File: config.mk
export PLATFORM = asap7
export DESIGN_NAME = sysx_slave_port
export DESIGN_NICKNAME = d
export VERILOG_FILES = /design/src/rtl/sysx_slave_port.sv
export SDC_FILE = /design/constraint.sdc
export NUM_CORES = 1
export LEC_CHECK = 0
export ABC_CLOCK_PERIOD_IN_PS = 242
export BUFFER_PORTS_ARGS = -buffer_cell BUFx2_ASAP7_75t_R
export CAP_MARGIN = 20
export CORE_MARGIN = 1.5
export CORE_UTILIZATION = 51
export CORNER = TC
export DETAILED_ROUTE_END_ITERATION = 7
export PLACE_DENSITY = 0.75
export SYNTH_ARGS = -nofsm -noshare
export SYNTH_HDL_FRONTEND = slang
export SYNTH_SLANG_ARGS = --single-unit
File: constraint.sdc
# times in ps, capacitances in fF
create_clock -name iClk -period 242 [get_ports iClk]
set_clock_uncertainty 15 [all_clocks]
set_input_delay 24.2 -clock iClk [delete_from_list [all_inputs] [get_ports iClk]]
set_output_delay 24.2 -clock iClk [all_outputs]
set_load 3 [all_outputs]
File: src/rtl/sysx_slave_port.sv
// ---------------------------------------------------------------------------
// sysx_slave_port
//
// Peripheral-side endpoint of the sysX bus. The master drives a 2-bit select
// code, a bus clock and an 8-bit MOSI lane; this block oversamples all of them
// on iClk, decodes command/data frames and converts them into single-cycle
// register strobes on the local peripheral register interface. Read data goes
// back MSB byte first on the 8-bit MISO lane. The peripheral interrupt request
// is forwarded to the master with one register stage.
//
// Frame format (one byte per bus-clock rise):
//   byte 0      : command, bit7 = 1 write / 0 read, bits[6:0] register address
//   bytes 1..4  : write data (bits 31:24 first) or read response slots
//
// Ports
//   pSelectID      parameter, select code this endpoint answers to (nonzero)
//   iClk           peripheral system clock, rising edge
//   iReset         synchronous active-high reset
//   iBusClock      sysX bus clock from the master (0 while idle)
//   iBusSelect     sysX chip select code, 2'h0 = bus idle
//   iBusMOSI       master-to-slave byte lane
//   oBusMISO       slave-to-master byte lane, always driven
//   oBusInterrupt  iIrq delayed by one iClk
//   iIrq           level interrupt request from the peripheral
//   oRegAddr       local register address (holds between frames)
//   oRegWrData     local write data (holds between frames)
//   oRegWrite      one-cycle write strobe
//   oRegRead       one-cycle read strobe
//   iRegRdData     read data, valid the iClk cycle after oRegRead
//   oBusy          high while a frame is in progress
// ---------------------------------------------------------------------------
module sysx_slave_port #(
    parameter logic [1:0] pSelectID = 2'h1
) (
    input  logic        iClk,
    input  logic        iReset,
    input  logic        iBusClock,
    input  logic [1:0]  iBusSelect,
    input  logic [7:0]  iBusMOSI,
    output logic [7:0]  oBusMISO,
    output logic        oBusInterrupt,
    input  logic        iIrq,
    output logic [6:0]  oRegAddr,
    output logic [31:0] oRegWrData,
    output logic        oRegWrite,
    output logic        oRegRead,
    input  logic [31:0] iRegRdData,
    output logic        oBusy
);

    typedef enum logic [2:0] {
        IDLE  = 3'd0,
        CMD   = 3'd1,
        WDATA = 3'd2,
        RDATA = 3'd3,
        DONE  = 3'd4
    } stateT;

    stateT       state;
    stateT       nextState;

    logic        busClkS1;
    logic        busClkS2;
    logic        busClkS3;
    logic [1:0]  selS1;
    logic [1:0]  selS2;
    logic [7:0]  mosiS1;
    logic [7:0]  mosiS2;

    logic        busRise;
    logic        busFall;
    logic        selected;

    logic [1:0]  byteCount;
    logic        lastPresented;
    logic        isWrite;
    logic        captureNext;
    logic [31:0] shiftReg;
    logic [7:0]  misoByte;

    logic        doWrite;
    logic        doRead;

    // The bus lines come from another clock domain, so every one of them goes
    // through a two-flop synchronizer. The bus clock gets a third flop so that
    // its edges can be detected by comparing the last two synchronized samples.
    // MOSI is only ever sampled on a bus-clock rise, long after the master set
    // it up, so a multi-bit synchronizer is safe for that lane.
    always_ff @(posedge iClk) begin
        if (iReset) begin
            busClkS1 <= 1'b0;
            busClkS2 <= 1'b0;
            busClkS3 <= 1'b0;
            selS1    <= 2'h0;
            selS2    <= 2'h0;
            mosiS1   <= 8'h00;
            mosiS2   <= 8'h00;
        end else begin
            busClkS1 <= iBusClock;
            busClkS2 <= busClkS1;
            busClkS3 <= busClkS2;
            selS1    <= iBusSelect;
            selS2    <= selS1;
            mosiS1   <= iBusMOSI;
            mosiS2   <= mosiS1;
        end
    end

    assign busRise  = busClkS2 & ~busClkS3;
    assign busFall  = ~busClkS2 & busClkS3;
    assign selected = (selS2 == pSelectID);

    // Strobe conditions. Both require the select to still be valid, which is
    // what makes a deselect win over a coincident edge pulse.
    assign doWrite = (state == WDATA) && selected && busRise && isWrite
                     && (byteCount == 2'd3);
    assign doRead  = (state == CMD) && selected && busRise && !mosiS2[7];

    // State register for the frame FSM.
    always_ff @(posedge iClk) begin
        if (iReset) begin
            state <= IDLE;
        end else begin
            state <= nextState;
        end
    end

    // Next-state logic. Losing the select from any active state drops straight
    // back to IDLE, so an aborted frame never reaches a strobe.
    always_comb begin
        nextState = state;
        case (state)
            IDLE: begin
                if (selected) begin
                    nextState = CMD;
                end
            end
            CMD: begin
                if (!selected) begin
                    nextState = IDLE;
                end else if (busRise) begin
                    nextState = mosiS2[7] ? WDATA : RDATA;
                end
            end
            WDATA: begin
                if (!selected) begin
                    nextState = IDLE;
                end else if (doWrite) begin
                    nextState = DONE;
                end
            end
            RDATA: begin
                if (!selected) begin
                    nextState = IDLE;
                end else if (busRise && lastPresented) begin
                    nextState = DONE;
                end
            end
            DONE: begin
                if (!selected) begin
                    nextState = IDLE;
                end
            end
            default: nextState = IDLE;
        endcase
    end

    // Output decode from the state. In RDATA the MISO lane shows whatever
    // byte the last fall pulse presented; DONE answers 8'hFF so a master that
    // clocks past the end of a frame sees an obviously invalid byte.
    always_comb begin
        oBusy    = (state != IDLE);
        oBusMISO = 8'h00;
        case (state)
            RDATA:   oBusMISO = misoByte;
            DONE:    oBusMISO = 8'hFF;
            default: oBusMISO = 8'h00;
        endcase
    end

    // Frame datapath: command latch, write-data shifter, read-data shifter
    // and the registered strobes. The read capture lands two iClk after the
    // read strobe rises: the peripheral presents its data in the cycle after
    // oRegRead, and captureNext marks that cycle. With a bus-clock high time
    // of at least 4 iClk this is always done before the first fall pulse.
    always_ff @(posedge iClk) begin
        if (iReset) begin
            oRegAddr      <= 7'h00;
            oRegWrData    <= 32'h0000_0000;
            oRegWrite     <= 1'b0;
            oRegRead      <= 1'b0;
            oBusInterrupt <= 1'b0;
            byteCount     <= 2'd0;
            lastPresented <= 1'b0;
            isWrite       <= 1'b0;
            captureNext   <= 1'b0;
            shiftReg      <= 32'h0000_0000;
            misoByte      <= 8'h00;
        end else begin
            oRegWrite     <= doWrite;
            oRegRead      <= doRead;
            captureNext   <= oRegRead;
            oBusInterrupt <= iIrq;

            if (captureNext) begin
                shiftReg <= iRegRdData;
            end

            if (!selected || state == IDLE) begin
                byteCount     <= 2'd0;
                lastPresented <= 1'b0;
            end else begin
                case (state)
                    CMD: begin
                        if (busRise) begin
                            oRegAddr      <= mosiS2[6:0];
                            isWrite       <= mosiS2[7];
                            byteCount     <= 2'd0;
                            lastPresented <= 1'b0;
                            misoByte      <= 8'h00;
                        end
                    end
                    WDATA: begin
                        if (busRise) begin
                            oRegWrData <= {oRegWrData[23:0], mosiS2};
                            byteCount  <= byteCount + 2'd1;
                        end
                    end
                    RDATA: begin
                        if (busFall && !lastPresented) begin
                            misoByte  <= shiftReg[31:24];
                            shiftReg  <= {shiftReg[23:0], 8'h00};
                            byteCount <= byteCount + 2'd1;
                            if (byteCount == 2'd3) begin
                                lastPresented <= 1'b1;
                            end
                        end
                    end
                    default: begin
                    end
                endcase
            end
        end
    end

endmodule
==> metrics.md, run 1 <==
| Metric | Value |
|---|---|
| Status | `finished, violations left` |
| Violated checks | `setup timing` |
| Average wire per standard cell | `roughly 1.7 um` |
| Worst Min Path Start | `iReset` |
| GRT Overall Usage | `8.86%` |
| Final Non-Filler Cells | `888` |
| Top_reg_cell synth | `DFFHQNx1` |
| Synth Register Bits | `113` |
| TritonCTS buffer count | `17` |
| Worst Reg-to-Reg Cells | `8` |
| Placed instance count | `701` |
| Routability congestion estimate | `0.578` |
| RSZ-0062 raised after global routing | `true` |
| Sequential-to-total area share from yosys stat | `46.5%` |
| Total wire length | `1.55 mm` |
| Clock Latency Late Sink | `84 ps` |
| Min cycle time layout | `312 ps` |
| Simple-gate portion of the synthesized area | `18.0%` |
| Fin Hold WS | `4.66 ps` |
| # diodes | `0` |
| Power Density | `13100 nW/um^2` |
| Combinational Power Share | `6.6%` |
| Share of cells above drive strength 1 | `54.6%` |
| Max-cap violations | `0` |
| Async S/R FF share, synth | `0%` |
| Via count | `5760` |
| Top post-synthesis cells by count | `DFFHQNx1, OA211x2, NAND2x1` |
| Die ar. | `219 um^2` |
| CP Data Arrival Time | `273 ps` |
| Leak Pwr | `between 100 and 150 nW` |
| Final Cycle Share | `129%` |
| Yosys top cell by area | `DFFHQNx1` |
| Worst Tran Pin Value | `98.4 ps` |
| Final net count | `836` |
| WHS Path Cells | `4` |
| Post-route ant nets | `0` |
| Global-route wire length before repair | `2.49 mm` |
| Syn avg cell area | `about 0.14 um^2` |
| CORE AREA | `137 um^2` |
| Core Rows | `43` |
| Maximum VDD drop | `6.15 mV` |
| Kind of critical path | `flip-flop to primary output` |
| Sw Ratio | `about a fifth` |
| Design Area, Final | `approximately 100 um^2` |
| Top-count cell post-synth | `DFFHQNx1` |
| R2r startpoint | `state[0]` |
| Final hold violation count | `0` |
| XOR/XNOR Fraction of Synth Area | `0%` |
| Buffers added on ports | `96` |
| NetSw | `0.254 mW` |
| DP Area | `81.0 um^2` |
| Adder-Cell Fraction of Synth Area | `0%` |
| Synth warn | `1` |
| Setup crit start kind | `flip-flop` |
| Pre-antenna DRT Iters | `5` |
| Req. time, crit path | `just over 200 ps` |
| Largest net degree at the start of global routing | `33` |
| CTS tree | `done` |
| R2r setup slk | `-46 ps` |
| P&R area growth vs syn | `43.0%` |
| Post-synthesis net count | `569` |
| Critical R2R Capture | `oRegWrData[15]` |
| Worst setup margin | `-70.0 ps` |
| F_max | `3210 MHz` |
| Post-DR vias/cell | `6.49` |
| H-tree Lvls | `4` |
| Number of distinct library cells after synthesis | `29` |
| Mapped Cells | `523` |
| Final count of pins violating max slew | `0` |
| Area contributors post-synth | `DFFHQNx1, OA211x2, OAI21x1` |
| Setup TNS | `-3888 ps` |
| DRC | `0` |
| CTS Root Cell | `BUFx4` |
| Starting density of the core | `51.9%` |
| Synth top area share | `46.5%` |
| Vias in the first global route | `5464` |
| Largest family of logic cells by synthesized area | `compound AO/OA/AOI/OAI gates` |
| Clock power frac | `between 50% and 60%` |
| Synth Cell Area | `70.9 um^2` |
| Io pins | `97` |
| Grt ovf | `0` |
| Count of final setup violators | `between 90 and 100` |
| Die H | `14.8 um` |
| Hold Path End | `mosiS2[1]` |
| Slew headroom | `between 60 and 70%` |
| Reg clk slew, reported paths | `13 ps` |
| Complex-gate fraction of the synthesized area | `26.8%` |
| Hold Path Class | `input pin to flip-flop` |
| Initial DRC Count | `157` |
| Critical-path maximum fanout | `8` |
| Part of the power in registers | `42.6%` |
| Int Pwr | `about 1.1 mW` |
| Die W | `between 10 and 15 um` |
| Clk buf depth | `2` |
| Setup crit end kind | `primary output` |
| Dpl hpwl | `958 um` |
| CTS Sinks | `between 100 and 150` |
state kept, by name (all words and copies together) (netlist names), 2 cells and up:
| signal | count |
|---|---|
| byteCount | 2 |
| misoByte | 8 |
| mosiS1 | 8 |
| mosiS2 | 8 |
| oRegAddr | 7 |
| oRegWrData | 32 |
| selS1 | 2 |
| selS2 | 2 |
| shiftReg | 32 |
| state | 3 |
cell type report:
class                           instances  area [um^2]
Inverter                               62         2.86
Timing Repair Buffer                  283         24.5
Multi-Input combinational cell        313         33.1
Tap cell                               86         2.51
Sequential cell                       113         33.0
Clock buffer                           31         5.54
Fill cell                             587         35.3
through the flow:
step	setup WS [ps]	utilization (%)	total power, mW
2_1_floorplan	-7.52	-	0.607
3_3_place_gp	-11.5	59.2	0.626
3_5_place_dp	-16.2	59.2	0.627
4_1_cts	-70.5	73.1	1.32
5_1_grt	-83.7	74.2	1.35
6_report	-70.0	74.2	1.32
how the worst max path moves through the flow:
stage | start | to
5_1_grt | state[1] | oBusMISO[7]
3_5_place_dp | state[2] | oRegWrData[27]
2_1_floorplan | state[1] | misoByte[1]
4_1_cts | state[1] | oBusMISO[3]
6_report | state[1] | oBusMISO[2]
3_3_place_gp | state[2] | oRegWrData[29]
cell families after synthesis:
logic type	Yosys count
AOI/OAI and AO/OA	171
buffers and inverters	101
DFF	113
and+or+nand+nor	138
layout by cell type (no fill, tap or decap), types with 5 or more instances in the layout:
master,count
AO21x1,42
NOR2x1,14
BUFx10,21
OAI21x1,50
BUFx6f,30
NAND2x1,53
AND2x2,23
AND2x4,5
BUFx12f,6
DFFHQNx1,112
BUFx2,215
NAND2x2,12
OA211x2,66
BUFx3,37
AND3x1,6
OR3x1,17
INVx1,56
metal layers:
layer | GRT usage [%] | wire length (um)
M7 | 0 | 0
M6 | 0 | 0
M5 | 3.34 | 65
M4 | 3.22 | 145
M3 | 18.2 | 791
M2 | 18.4 | 550
critical path, cell delays in order, from the launching register on:
cell and delay [ps]:
DFFHQNx1 53, BUFx3 26, BUFx6f 18, OR3x1 31, BUFx6f 23, OAI21x1 14
BUFx3 23
power groups by stage:
stage	logic, mW	registers (mW)	clock network (mW)
6_report	0.0874	0.565	0.673
5_1_grt	0.0914	0.564	0.697
4_1_cts	0.0821	0.565	0.677
3_5_place_dp	0.0463	0.580	0
3_3_place_gp	0.0458	0.580	0
2_1_floorplan	0.0269	0.580	0
repair_timing:
item	in CTS	in global routing
pin swaps	36	19
hold buffers	122	0
endpoints found under the setup margin	84	97
endpoints found under the hold margin	62	0
gates resized for setup	56	16
setup buffers	15	8
cloned	10	2
Power figures use the tool's default switching activity.
==> run 2: changes to the inputs <==
Settings changed: REMOVE_ABC_BUFFERS set to 1.
==> metrics.md, run 2 (same netlist as run 1, synthesis figures left out) <==
| Metric | Value |
|---|---|
| Status | `finished, violations left` |
| Violated checks | `setup timing` |
| Worst Tran Pin Value | `76.9 ps (-21.5 ps)` |
| Leak Pwr | `112 nW (-5.2%)` |
| GRT Overall Usage | `8.32% (-0.54 points)` |
| CORE AREA | `137 um^2 (unchanged)` |
| Global-route wire length before repair | `2.37 mm (-4.9%)` |
| # diodes | `0 (unchanged)` |
| Starting density of the core | `51.9% (unchanged)` |
| Clock Latency Late Sink | `83 ps (-2 ps)` |
| Grt ovf | `0 (unchanged)` |
| Critical-path maximum fanout | `8 (unchanged)` |
| Clock power frac | `51.2% (+0.4 points)` |
| Die ar. | `219 um^2 (unchanged)` |
| Buffers & Inverters on Critical Path | `4 (unchanged)` |
| Peak per-stage delay on the critical path | `54 ps (about the same)` |
| Commonest non-fill, non-tap cell in the layout | `BUFx2` |
| Final hold violation count | `0 (unchanged)` |
| CP Data Arrival Time | `277 ps (+4 ps)` |
| Total power | `1.33 mW (+0.17%)` |
| Vias in the first global route | `5307 (-2.9%)` |
| Initial DRC Count | `126 (-20%)` |
| CP delay by family, top | `buffers and inverters` |
| M3 Use GR | `17.4% (-0.76 points)` |
| Power Density | `13400 nW/um^2 (+2.8%)` |
| Most frequent cells in the layout | `BUFx2, DFFHQNx1, OA211x2, INVx1, NAND2x1` |
| DP Area | `81.5 um^2 (+0.65%)` |
| RSZ-0062 raised after global routing | `true` |
| Setup TNS | `-3233 ps (+655 ps)` |
| Buffers added on ports | `96 (unchanged)` |
| CTS Root Cell | `BUFx4` |
| Req. time, crit path | `203 ps (about the same)` |
| Sw Ratio | `20.3% (+1.1 points)` |
| Core Rows | `43 (unchanged)` |
| Post-DR vias/cell | `6.36 (-2.0%)` |
| Part of the power in registers | `42.5% (about the same)` |
| Slew headroom | `76.0% (+6.7 points)` |
| Min cycle time layout | `316 ps (+3.71 ps)` |
| Worst setup margin | `-73.7 ps (-3.71 ps)` |
| Top Registers | `oRegWrData: 32 flops, shiftReg: 32 flops` |
| CTS tree | `done` |
| Die H | `14.8 um (unchanged)` |
| Combinational Power Share | `6.2% (-0.4 points)` |
| F_max | `3170 MHz (-1.2%)` |
| Kind of critical path | `flip-flop to primary output` |
| Total wire length | `1.47 mm (-5.2%)` |
| Final net count | `823 (-1.6%)` |
| Max-cap violations | `0 (unchanged)` |
| TritonCTS buffer count | `17 (unchanged)` |
| Design Area, Final | `98.8 um^2 (-2.6%)` |
| H-tree Lvls | `4 (unchanged)` |
| Setup crit start kind | `flip-flop` |
| Crit path max-delay cell type | `DFFHQNx1` |
| Setup crit end kind | `primary output` |
| Pre-antenna DRT Iters | `4 (-1)` |
| M2 usage | `17.0% (-1.5 points)` |
| Crit path cell chain | `BUFx3, AND2x4, BUFx6f, NAND2x2, BUFx6f, OAI21x1, BUFx3` |
| CTS Sinks | `113 (unchanged)` |
| Post-route ant nets | `0 (unchanged)` |
| Reg clk slew, reported paths | `14 ps (about the same)` |
| Count of final setup violators | `97 (unchanged)` |
| Dpl hpwl | `980 um (+2.3%)` |
| Maximum VDD drop | `6.44 mV (+4.7%)` |
| Largest net degree at the start of global routing | `36 (+9.1%)` |
| P&R area growth vs syn | `39.3%` |
| GRT busiest layer | `M3` |
| Via count | `5567 (-3.4%)` |
| Die W | `14.8 um (unchanged)` |
| Share of cells above drive strength 1 | `53.0% (-1.6 points)` |
| Routability congestion estimate | `0.561 (-2.9%)` |
| Hold Path Class | `input pin to flip-flop` |
| Io pins | `97 (unchanged)` |
| M4 Resource Use GR | `3.79% (+0.57 points)` |
| Final count of pins violating max slew | `0 (unchanged)` |
| NetSw | `0.270 mW (+6.1%)` |
| Final Cycle Share | `130% (+1.5 points)` |
| Average wire per standard cell | `1.68 um (-3.9%)` |
| Clk buf depth | `2 (unchanged)` |
| Int Pwr | `1.06 mW (-1.2%)` |
| DRC | `0 (unchanged)` |
## run 2: changes by cell type in the layout (fill, tap and decap cells not counted), sizes merged
cell   delta
AND2      -1
NAND2     -3
BUF      -13
INV       +5
## run 2: final timing paths
path / startpoint / end / slack, ps / cells after the start
hold / removal: iReset / byteCount[0] / 2 / 6
hold reg to reg: busClkS1 / busClkS2 / 31 / 1
setup / recovery: state[1] / oBusMISO[6] / -74 / 7
setup reg to reg: state[0] / oRegWrData[22] / -40 / 7
## run 2: repair_timing
item                       4_1_cts  5_1_grt
pin swaps                       11       22
hold endpoints to repair        73        0
hold buffers                   122        0
resized for setup               27       11
setup buffers                    6        8
setup endpoints to repair       63       95
gates cloned                     2        3
## run 2: worst reg2reg max path, stage by stage (launching register included)
cell	delay [ps]
DFFHQNx1	60
BUFx3	29
BUFx3	21
AND5x2	45
BUFx6f	26
BUFx4	29
AO21x1	19
OA211x2	26
## run 2: power by group through the flow
| stage | registers, mW | logic (mW) | clock network (mW) |
|---|---|---|---|
| 3_5_place_dp | 0.580 | 0.0460 | 0 |
| 6_report | 0.564 | 0.0828 | 0.680 |
| 4_1_cts | 0.564 | 0.0788 | 0.685 |
| 3_3_place_gp | 0.580 | 0.0455 | 0 |
| 2_1_floorplan | 0.580 | 0.0205 | 0 |
| 5_1_grt | 0.564 | 0.0866 | 0.706 |
## run 2: stage by stage
stage / instances / setup WS (ps) / utilization (%) / hold WS [ps]
final: 876 / -73.7 / 72.3 / 2.27
after detailed placement: 705 / -8.94 / 59.6 / 32.0
after global placement: 705 / -4.90 / 59.6 / 31.9
after global routing: 876 / -83.4 / 72.3 / 1.88
after CTS: 867 / -74.5 / 71.4 / 0.252
after floorplan: 484 / -188 / - / 3.91
## run 2: routing by layer
metal | vias to the layer above | routed length (um) | share of wire [%]
M1 | 2279 | - | -
M2 | 2911 | 523 | 36
M3 | 311 | 751 | 51
M4 | 66 | 140 | 9.5
M5 | 0 | 55 | 3.7
M6 | 0 | 0 | 0
M7 | - | 0 | 0
## run 2: final cells by class
| cell class | instances | area, um^2 |
|---|---|---|
| flip-flops and latches | 113 | 33.0 |
| well taps | 86 | 2.51 |
| inverters | 62 | 2.83 |
| multi-input cells | 309 | 32.2 |
| clock inverters | 5 | 0.394 |
| clock buffers | 27 | 5.22 |
| repair buffers | 274 | 22.7 |
| fillers | 602 | 37.9 |
==> run 3: changes to the inputs <==
Settings changed: RECOVER_POWER set to 25.
==> metrics.md, run 3 (same netlist as run 1, synthesis figures left out) <==
| Metric | Value |
|---|---|
| Status | `finished, violations left` |
| Violated checks | `setup timing` |
| P&R area growth vs syn | `39.2% (about the same)` |
| Die W | `14.8 um (unchanged)` |
| DRC | `0 (unchanged)` |
| Final count of pins violating max slew | `0 (unchanged)` |
| Maximum VDD drop | `6.44 mV (about the same)` |
| Setup crit start kind | `flip-flop` |
| Clk buf depth | `2 (unchanged)` |
| Post-route ant nets | `0 (unchanged)` |
| Worst Tran Pin Value | `107 ps (+30.1 ps)` |
| Kind of critical path | `flip-flop to primary output` |
| Max-cap violations | `0 (unchanged)` |
| Most frequent cells in the layout | `BUFx2, DFFHQNx1, OA211x2, INVx1, NAND2x1` |
| Buffers added on ports | `96 (unchanged)` |
| H-tree Lvls | `4 (unchanged)` |
| R2r setup slk | `-41 ps (about the same)` |
| Min cycle time layout | `316 ps (-0.0529 ps)` |
| CP Data Arrival Time | `276 ps (about the same)` |
| Vias in the first global route | `5307 (unchanged)` |
| Critical-path maximum fanout | `8 (unchanged)` |
| Die ar. | `219 um^2 (unchanged)` |
| Setup TNS | `-3282 ps (-49.1 ps)` |
| Leak Pwr | `112 nW (-0.13%)` |
| Total wire length | `1.47 mm (unchanged)` |
| Final hold violation count | `0 (unchanged)` |
| R2r startpoint | `state[0]` |
| TritonCTS buffer count | `17 (unchanged)` |
| Io pins | `97 (unchanged)` |
| Power Density | `13400 nW/um^2 (about the same)` |
| CTS tree | `done` |
| CP endpoint | `oBusMISO[3]` |
| RSZ-0062 raised after global routing | `true` |
| Pre-antenna DRT Iters | `4 (unchanged)` |
| CTS Root Cell | `BUFx4` |
| Placed instance count | `705 (unchanged)` |
| Die H | `14.8 um (unchanged)` |
| Final Cycle Share | `130% (about the same)` |
| # diodes | `0 (unchanged)` |
| Global-route wire length before repair | `2.37 mm (unchanged)` |
| Total power | `1.33 mW (about the same)` |
| Final net count | `823 (unchanged)` |
| Starting density of the core | `51.9% (unchanged)` |
| Top Registers | `oRegWrData: 32 flops, shiftReg: 32 flops` |
| Critical R2R Capture | `oRegWrData[22]` |
| Post-DR vias/cell | `6.36 (about the same)` |
| F_max | `3170 MHz (about the same)` |
| Worst setup margin | `-73.7 ps (+0.0529 ps)` |
| Worst Reg-to-Reg Cells | `7 (unchanged)` |
| Routability congestion estimate | `0.561 (unchanged)` |
| Initial DRC Count | `126 (unchanged)` |
| Worst Min Path Start | `iReset` |
| Hold Path Class | `input pin to flip-flop` |
| Grt ovf | `0 (unchanged)` |
| GRT Overall Usage | `8.32% (unchanged)` |
| Via count | `5571 (+0.072%)` |
| Largest net degree at the start of global routing | `36 (unchanged)` |
| CTS Sinks | `113 (unchanged)` |
| Share of cells above drive strength 1 | `52.9% (-0.13 points)` |
| Commonest non-fill, non-tap cell in the layout | `BUFx2` |
| Final Non-Filler Cells | `876 (unchanged)` |
| Slew headroom | `66.5% (-9.4 points)` |
| Setup crit end kind | `primary output` |
| Req. time, crit path | `203 ps (about the same)` |
| Dpl hpwl | `980 um (unchanged)` |
| Average wire per standard cell | `1.68 um (unchanged)` |
| Clock Latency Late Sink | `83 ps (about the same)` |
| Reg clk slew, reported paths | `14 ps (about the same)` |
| Critical Path Start | `state[1]` |
| CORE AREA | `137 um^2 (unchanged)` |
| Core Rows | `43 (unchanged)` |
| Count of final setup violators | `97 (unchanged)` |
run 3: worst min-delay path by stage:
stage,endpoint,cells past startpoint
after floorplan,state[1],1
after global placement,mosiS1[5],2
after detailed placement,busClkS1,2
after CTS,byteCount[0],6
after global routing,state[1],5
final,state[1],5
run 3: per-stage QoR:
stage / utilization [%] / instance area (um^2) / setup slack [ps] / hold slack [ps]
global placement: 59.6 / 81.5 / -4.90 / 31.9
floorplan: - / 67.5 / -188 / 3.91
global route: 72.3 / 98.8 / -83.4 / 6.11
finish: 72.3 / 98.8 / -73.7 / 7.46
CTS: 71.4 / 97.6 / -74.5 / 0.252
detailed placement: 59.6 / 81.5 / -8.94 / 32.0
run 3: critical path, cell delays in order (launching register included):
cell,delay (ps)
DFFHQNx1,54
BUFx3,27
BUFx6f,18
OR3x1,32
BUFx6f,24
OAI21x1,13
BUFx3,23
run 3: repair_timing:
| action | CTS | global route |
|---|---|---|
| pin swaps | 11 | 22 |
| setup buffers | 6 | 8 |
| hold endpoints to repair | 73 | 0 |
| setup endpoints to repair | 63 | 95 |
| gates cloned | 2 | 3 |
| resized for setup | 27 | 11 |
| hold buffers | 122 | 0 |
run 3: power by group:
part,leakage (nW),total [mW],switching [mW],internal (mW)
clock,8.13,0.680,0.232,0.448
combinational,78.6,0.0825,0.0342,0.0482
sequential,24.9,0.564,0.00304,0.561
run 3: layout make-up:
cell class                      count  area (um^2)
Clock buffer                       27         5.22
Clock inverter                      5        0.394
Fill cell                         605         37.9
Inverter                           62         2.81
Multi-Input combinational cell    309         32.2
Sequential cell                   113         33.0
Tap cell                           86         2.51
Timing Repair Buffer              274         22.6
run 3: routing by layer:
layer | vias up | global-route usage, % | routed length, um
M7 | - | 0 | 0
M6 | 0 | 0 | 0
M5 | 0 | 2.29 | 55
M4 | 66 | 3.79 | 137
M3 | 302 | 17.4 | 751
M2 | 2924 | 17.0 | 527
M1 | 2279 | - | -
